## src/rtl/timer_core_pkg.sv

```systemverilog
// timer_core_pkg: shared widths and default tick divider for the machine timer
package timer_core_pkg;
  localparam int XLEN = 32;
  localparam int MTIME_W = 64;
  localparam int TIMER_TICK_DIV_DEFAULT = 100;
endpackage

```

## src/rtl/timer_prescaler.sv

```systemverilog
// timer_prescaler: divides clk by TICK_DIV into a one-cycle tick (ports clk, rst, en, clr in; tick out)
module timer_prescaler
  import timer_core_pkg::*;
#(
  parameter int TICK_DIV = TIMER_TICK_DIV_DEFAULT,
  parameter int PRESCALE_W = 16
) (
  input  logic clk,
  input  logic rst,
  input  logic en,
  input  logic clr,
  output logic tick
);
  localparam logic [PRESCALE_W-1:0] LAST = PRESCALE_W'(TICK_DIV - 1);
  logic [PRESCALE_W-1:0] pcnt_q, pcnt_d;
  assign tick = en && !clr && pcnt_q == LAST;
  always_comb begin
    pcnt_d = clr ? '0 : !en ? pcnt_q : tick ? '0 : pcnt_q + 1'b1;
  end
  always_ff @(posedge clk) begin
    if (rst) pcnt_q <= '0;
    else pcnt_q <= pcnt_d;
  end
endmodule

```

## src/rtl/timer_core.sv

```systemverilog
// timer_core: 64-bit mtime counter with loads, hi-word snapshot, mtip compare and msip_irq flops
module timer_core
  import timer_core_pkg::*;
#(
  parameter int TICK_DIV = TIMER_TICK_DIV_DEFAULT,
  parameter int PRESCALE_W = 16
) (
  input  logic               clk,
  input  logic               rst,
  input  logic               en,
  input  logic [MTIME_W-1:0] mtimecmp,
  input  logic [XLEN-1:0]    msip,
  input  logic               mtime_we_lo,
  input  logic               mtime_we_hi,
  input  logic [XLEN-1:0]    mtime_wdata,
  input  logic               snap_lo,
  output logic [MTIME_W-1:0] mtime,
  output logic [XLEN-1:0]    mtime_hi_snap,
  output logic               mtip,
  output logic               msip_irq
);
  logic [MTIME_W-1:0] mtime_q, mtime_d;
  logic [XLEN-1:0] snap_q, snap_d;
  logic mtip_q, mtip_d, irq_q, irq_d, tick, load;
  logic msip_unused;
  assign msip_unused = |msip[XLEN-1:1];
  assign load = mtime_we_lo | mtime_we_hi;
  timer_prescaler #(.TICK_DIV(TICK_DIV), .PRESCALE_W(PRESCALE_W)) u_prescaler (
    .clk (clk),
    .rst (rst),
    .en  (en),
    .clr (load),
    .tick(tick)
  );
  always_comb begin
    mtime_d = load ? {mtime_we_hi ? mtime_wdata : mtime_q[63:32], mtime_we_lo ? mtime_wdata : mtime_q[31:0]}
                   : tick ? mtime_q + 1'b1 : mtime_q;
    mtip_d = mtime_q >= mtimecmp;
    irq_d = msip[0];
    snap_d = snap_lo ? mtime_q[63:32] : snap_q;
  end
  always_ff @(posedge clk) begin
    if (rst) begin
      mtime_q <= '0;
      snap_q <= '0;
      mtip_q <= 1'b0;
      irq_q <= 1'b0;
    end else begin
      mtime_q <= mtime_d;
      snap_q <= snap_d;
      mtip_q <= mtip_d;
      irq_q <= irq_d;
    end
  end
  assign mtime = mtime_q;
  assign mtime_hi_snap = snap_q;
  assign mtip = mtip_q;
  assign msip_irq = irq_q;
endmodule

```

## config.mk

```make
export PLATFORM = asap7
export DESIGN_NAME = timer_core
export DESIGN_NICKNAME = d
export VERILOG_FILES = /design/src/rtl/timer_core_pkg.sv /design/src/rtl/timer_prescaler.sv /design/src/rtl/timer_core.sv
export SDC_FILE = /design/constraint.sdc
export NUM_CORES = 1
export LEC_CHECK = 0
export BUFFER_PORTS_ARGS = -buffer_cell BUFx3_ASAP7_75t_R
export CAP_MARGIN = 25
export CORE_MARGIN = 0.75
export CORE_UTILIZATION = 45
export CORNER = BC
export DETAILED_ROUTE_END_ITERATION = 6
export GPL_TIMING_DRIVEN = 0
export HOLD_SLACK_MARGIN = 5.0
export MAX_ROUTING_LAYER = M5
export PLACE_DENSITY = 0.73
export SETUP_SLACK_MARGIN = 5.0
export SLEW_MARGIN = 20
export SYNTH_ARGS = -nofsm -noshare
export SYNTH_HDL_FRONTEND = slang
export SYNTH_SLANG_ARGS = --single-unit
```

## constraint.sdc

```tcl
# times in ps, capacitances in fF
create_clock -name clk -period 360 [get_ports clk]
set_input_delay 18 -clock clk [delete_from_list [all_inputs] [get_ports clk]]
set_output_delay 18 -clock clk [all_outputs]
set_load 1 [all_outputs]
```

==> results of run 1 <==
==> synth_stat cells, drive strengths merged <==
| cell type | n | share of area |
|---|---|---|
| AOI221 | 15 | 0.026 |
| NAND2 | 87 | 0.064 |
| AO222 | 1 | 0.0015 |
| AOI211 | 5 | 0.0073 |
| OR4 | 48 | 0.041 |
| OR5 | 18 | 0.018 |
| AO221 | 16 | 0.020 |
| MAJ | 17 | 0.019 |
| DFFHQN | 114 | 0.28 |
| OAI22 | 9 | 0.011 |
| BUF | 87 | 0.053 |
| XNOR2 | 13 | 0.018 |
| NOR2 | 23 | 0.017 |
| OAI21 | 18 | 0.018 |
| NOR3 | 4 | 0.0054 |
| AND2 | 32 | 0.024 |
| AND3 | 34 | 0.025 |
| OR2 | 36 | 0.026 |
| AO22 | 13 | 0.014 |
| AND5 | 3 | 0.0029 |
| OA22 | 7 | 0.0086 |
| AOI21 | 32 | 0.031 |
| OA222 | 1 | 0.0015 |
| AOI22 | 4 | 0.0049 |
| OR3 | 51 | 0.037 |
| OA21 | 16 | 0.014 |
| INV | 137 | 0.050 |
| XOR2 | 21 | 0.028 |
| AO32 | 10 | 0.0098 |
| AO21 | 77 | 0.057 |
| OA31 | 2 | 0.0037 |
| NAND3 | 3 | 0.0040 |
| AND4 | 13 | 0.011 |
| OA211 | 51 | 0.050 |
==> flip-flops by register name, summed over array words and instances, names as in the netlist <==
| signal | flops |
|---|---|
| msip_irq | 1 |
| mtime | 64 |
| mtip | 1 |
| mtime_hi_snap | 32 |
| u_prescaler.pcnt_q | 16 |
==> report_power, final <==
group          switching [uW]  internal, uW  total (uW)  leakage, uW
combinational             180           191         371       0.0727
clock                     219           405         623      0.00516
sequential               16.6           509         526       0.0185
total                     415          1100        1520       0.0964
==> per-stage QoR <==
stage / instance area, sq um / util / power (uW) / worst slack [ps]
5_1_grt: 151.6 / 0.5759 / 1551 / 39.15
3_3_place_gp: 140.0 / 0.5317 / 884.5 / 54.37
6_report: 151.6 / 0.5759 / 1520 / 42.00
2_1_floorplan: 119.1 / - / 767.7 / 79.10
3_5_place_dp: 140.0 / 0.5317 / 886.4 / 55.11
4_1_cts: 151.6 / 0.5759 / 1517 / 48.13
==> final timing paths <==
check                                                     endpoint  slack (ps)  cells after the start
worst max register to register              mtime[50]$_SDFFE_PP0P_          42                      8
worst min register to register  u_prescaler.pcnt_q[5]$_SDFFE_PP0P_          50                      2
worst min-delay path                        mtime[20]$_SDFFE_PP0P_           4                      5
worst max-delay path                        mtime[50]$_SDFFE_PP0P_          42                      8
==> final cells by class <==
cell class,instances,area [sq um],area share
flip-flops and latches,114,33.24,0.2192
repair buffers,282,23.46,0.1547
clock buffers,27,5.190,0.03423
multi-input cells,680,73.50,0.4847
plain buffers,87,6.371,0.04202
well taps,120,3.499,0.02307
clock inverters,5,0.3937,0.002596
inverters,137,5.992,0.03952
==> worst register-to-register path: cells and delay by family (launching register included) <==
| kind | cells | stage delay [ps] |
|---|---|---|
| flip-flops | 1 | 51 |
| AND/OR/NAND/NOR | 5 | 194 |
| AO/OA/AOI/OAI | 2 | 34 |
| buffers and inverters | 1 | 24 |
==> routing by layer <==
layer  wire length, microns  part of all wire  vias up  global-route usage
M7                        0                 0        -                   -
M6                        0                 0        0                   -
M5                      130             0.037        0             0.03378
M4                      464              0.13      160             0.03715
M3                     1689              0.48      956              0.2634
M2                     1249              0.35     5829              0.3054
M1                        -                 -     4193                   -
==> kinds of logic after synthesis <==
| logic type | Yosys count | share of synthesized area |
|---|---|---|
| adder cells (fa/ha/maj) | 17 | 0.01873 |
| flip-flops | 114 | 0.2791 |
| buffers and inverters | 224 | 0.1038 |
| AND/OR/NAND/NOR | 352 | 0.2756 |
| AO/OA/AOI/OAI | 277 | 0.2770 |
| XOR/XNOR | 34 | 0.04578 |
==> flow_summary.ini, run 1 <==
[run_status]
outcome = completed

[setup_path]
cp_max_fo = 10
cp_slowest_cell = DFFHQNx1
crit_arrival_ps = 366
path_delay_family = simple AND/OR/NAND/NOR gates
cp.required_ps = 408
critPathLaunchType = flop
crit_chain = OR4x1, OR4x1, BUFx3, OR4x1, OR2x2, OR5x1, AO221x1, AOI221x1
crit_buf_inv = 1
crit_top_cell = OR4x1
endpoint_kind = flop
crit_start = mtime[0]$_SDFFE_PP0P_
critical_path_class = reg2reg
r2r_start = mtime[0]$_SDFFE_PP0P_
cp_slowest_stage_delay_ps = 51

[synthesis]
syn_area_per_cell_sq_um = 0.1170
syn_inst = 1018
seq_area_frac_synth = 0.2791
netlist_area_sq_um = 119.1
yosysUniqueCellTypes = 36
ys_ff_latch = 114
ys_warn_count = 1
syn-num-nets = 1152

[placed_design]
hpwl_microns = 2707
portBuffers = 199
place_inst = 1337
gp_congestion = 0.6719

[global_route]
grt_overflow_total = 0
grt_util_all_layers = 0.1711
first_global_vias = 10126
grt_max_degree = 17
grt_pass1_wl_microns = 5269

[layout]
final_common_cell = BUFx3
nFillCells = 1499
antenna_cells = 0
instances_no_fill = 1452
drive_above_1_share = 0.4497
syn_to_final_growth_pct = 27.32
final_cell_mix = 201 x BUFx3, 171 x BUFx2, 137 x INVx1
layout.nets = 1453

[power]
max-vdd-ir-drop_v = 0.003765
leakage_uw = 0.09639
powerDensity_nw_per_um2 = 10020

[detailed_routing]
drcViolationCount = 0
via_per_inst = 7.671
wl_per_cell_microns = 2.434
first_pass_iters = 6
drt-total-wl_microns = 3534
via_count = 11138
ant_nets = 0
first_iter_violations = 296

[hold_path]
min_from = mtime_wdata[20]
min_path_type = in2reg

[sta]
tightest_slew_ps = 56.93
fmax_mhz = 3145
finalSetupViolations = 0
hold_violations = 0
finalCritPeriodShare = 0.8833
min_period_ps = 318.0
fin_worst_skew_ps = 4.622
final.setup.tns_ps = 0
relSlewSlack = 0.8221
slew_violations = 0
worst_hold_slack_ps = 4.360
rsz0062_at_grt = false

[clock_tree]
cts_max_level = 4
postCtsSetupBuffers = 0
path_clk_slew_ps = 11
cts_buffers = 17
cts_tree = done
cts_sinks = 114
cts_hold_buf = 83
cts_max_path_buffers = 2
cts-root-buf = BUFx4
cts_resized = 0
insertion_delay_ps = 63

[floorplanning]
rows = 60
die_area_sq_um = 315.7
ioPinCount = 232
start_util = 0.4523
coreArea_sq_um = 263.3
fp.dieW_microns = 17.77
die_h_microns = 17.77

[flow_run]
drv_cap = 0
No activity file was read; power rests on OpenSTA's default activity.
==> inputs of run 2 (changes only) <==
CORE_UTILIZATION = 55   (was 45)
PLACE_DENSITY = 0.86   (was 0.73)
==> run 2 against run 1 <==
- clock skew decreased by 0.82 ps
- cell area decreased by 0.39%
- routed wire length decreased by 2.2%
- register-to-register slack about the same
- sequential share of layout area increased by 0.087 points
- global-route usage increased by 3.3 points
- via count increased by 1.9%
==> flow_summary.ini, run 2 (synthesis results as in run 1) <==
[power]
seq_power_share = 0.357
p_comb_frac = 0.253
p_switching_uw = 398.3
clkPwrFrac = 0.390
total_power_uw = 1473
internal_power_uw = 1075
p_sw_frac = 0.2703
powerDensity_nw_per_um2 = 9754
leakage_uw = 0.09602
max-vdd-ir-drop_v = 0.003707

[run_status]
outcome = completed

[clock_tree]
cts_max_path_buffers = 2
cts_max_level = 4
cts-root-buf = BUFx4
cts_tree = done
cts_resized = 0
cts_buffers = 17
cts_sinks = 114
path_clk_slew_ps = 10
insertion_delay_ps = 63
cts_hold_buf = 86
postCtsSetupBuffers = 0

[detailed_routing]
drt-total-wl_microns = 3456
first_pass_iters = 4
wl_per_cell_microns = 2.397
drt-m2-wl_microns = 1124
via_per_inst = 7.874
routed-wl-m4_microns = 538
ant_nets = 0
via_count = 11354
wl_m3_microns = 1647
drcViolationCount = 0
first_iter_violations = 287

[layout]
drive_above_1_share = 0.4505
layout.nets = 1456
antenna_cells = 0
final_cell_mix = 201 x BUFx3, 177 x BUFx2, 137 x INVx1
syn_to_final_growth_pct = 26.82
largest_reg_flops = 64
fin_util = 0.7053
final_common_cell = BUFx3

[setup_path]
r2r_end = mtime[61]$_SDFFE_PP0P_
endpoint_kind = flop
cp.required_ps = 413
critical_path_class = reg2reg
cp_max_fo = 10
critPathLaunchType = flop
crit_arrival_ps = 370
r2r_start = mtime[0]$_SDFFE_PP0P_
rrSetupSlack_ps = 43
r2r_cells = 9

[sta]
fin_worst_skew_ps = 3.799
fmax_mhz = 3154
hold_violations = 0
tightest_slew_ps = 57.91
min_period_ps = 317.1
timing.final.ws_setup_ps = 42.90
finalSetupViolations = 0
relSlewSlack = 0.8190
final.setup.tns_ps = 0
finalCritPeriodShare = 0.8808
rsz0062_at_grt = false
slew_violations = 0

[floorplanning]
start_util = 0.5562
die_area_sq_um = 262.9
fp.dieW_microns = 16.22
ioPinCount = 232
coreArea_sq_um = 214.2
die_h_microns = 16.22
rows = 54

[hold_path]
worstHoldPathCells = 5
worstHoldEndpoint = mtip$_SDFF_PP0_
min_path_type = in2reg
min_from = mtimecmp[33]

[global_route]
first_global_vias = 10278
grt_util_all_layers = 0.2041
grt_overflow_total = 0
grt_max_degree = 17
grt_pass1_wl_microns = 5220

[placed_design]
hpwl_microns = 2596
gp_congestion = 0.7157
portBuffers = 199
place_worst_setup_slack_ps = 56.07

[flow_run]
drv_cap = 0
## run 2: cell types whose count changed in the layout (fill, tap and decap cells not counted), sizes merged
cell,delta
BUF,+5
INV,-3
## run 2: layer usage
layer	share of wire	GRT usage	vias to the layer above
M4	0.16	0.05113	192
M5	0.042	0.04303	0
M7	0	-	-
M1	-	-	4198
M6	0	-	0
M2	0.33	0.3528	5837
M3	0.48	0.3169	1127
## run 2: through the flow
stage | hold slack, ps | cell area [sq um] | std cells
floorplan | 20.15 | 119.1 | 1018
global placement | 31.01 | 139.7 | 1325
detailed placement | 31.16 | 139.7 | 1325
CTS | 5.162 | 151.0 | 1442
global route | 5.470 | 151.0 | 1442
finish | 6.853 | 151.0 | 1442
## run 2: critical path: stages (launching register included)
cell and delay (ps):
DFFHQNx1 52, OR4x1 42, OR4x1 34, OR5x2 50
OR3x1 29, BUFx3 22, OR2x2 24, OA211x2 24
AOI211x1 10, BUFx2 15
## run 2: power groups by stage
stage,logic [uW],clock network [uW],registers (uW)
3_5_place_dp,346,0,539
4_1_cts,368,573,526
5_1_grt,384,590,527
6_report,372,575,526
3_3_place_gp,343,0,539
2_1_floorplan,231,0,536
## run 2: worst max-delay path by stage
stage | startpoint | endpoint
finish | mtime[0]$_SDFFE_PP0P_ | mtime[61]$_SDFFE_PP0P_
global route | mtime[1]$_SDFFE_PP0P_ | mtime[61]$_SDFFE_PP0P_
CTS | mtime[0]$_SDFFE_PP0P_ | mtime[61]$_SDFFE_PP0P_
detailed placement | mtime[0]$_SDFFE_PP0P_ | mtime[53]$_SDFFE_PP0P_
global placement | mtime[0]$_SDFFE_PP0P_ | mtime[47]$_SDFFE_PP0P_
floorplan | mtime[2]$_SDFFE_PP0P_ | mtime[47]$_SDFFE_PP0P_
## run 2: area by class of cell
| class | instances | area, sq um |
|---|---|---|
| Multi-Input combinational cell | 680 | 73.50 |
| Fill cell | 1060 | 63.10 |
| Sequential cell | 114 | 33.24 |
| Timing Repair Buffer | 285 | 23.68 |
| Buffer | 87 | 6.371 |
| Inverter | 137 | 5.992 |
| Clock buffer | 29 | 4.972 |
| Tap cell | 108 | 3.149 |
| Clock inverter | 2 | 0.1458 |
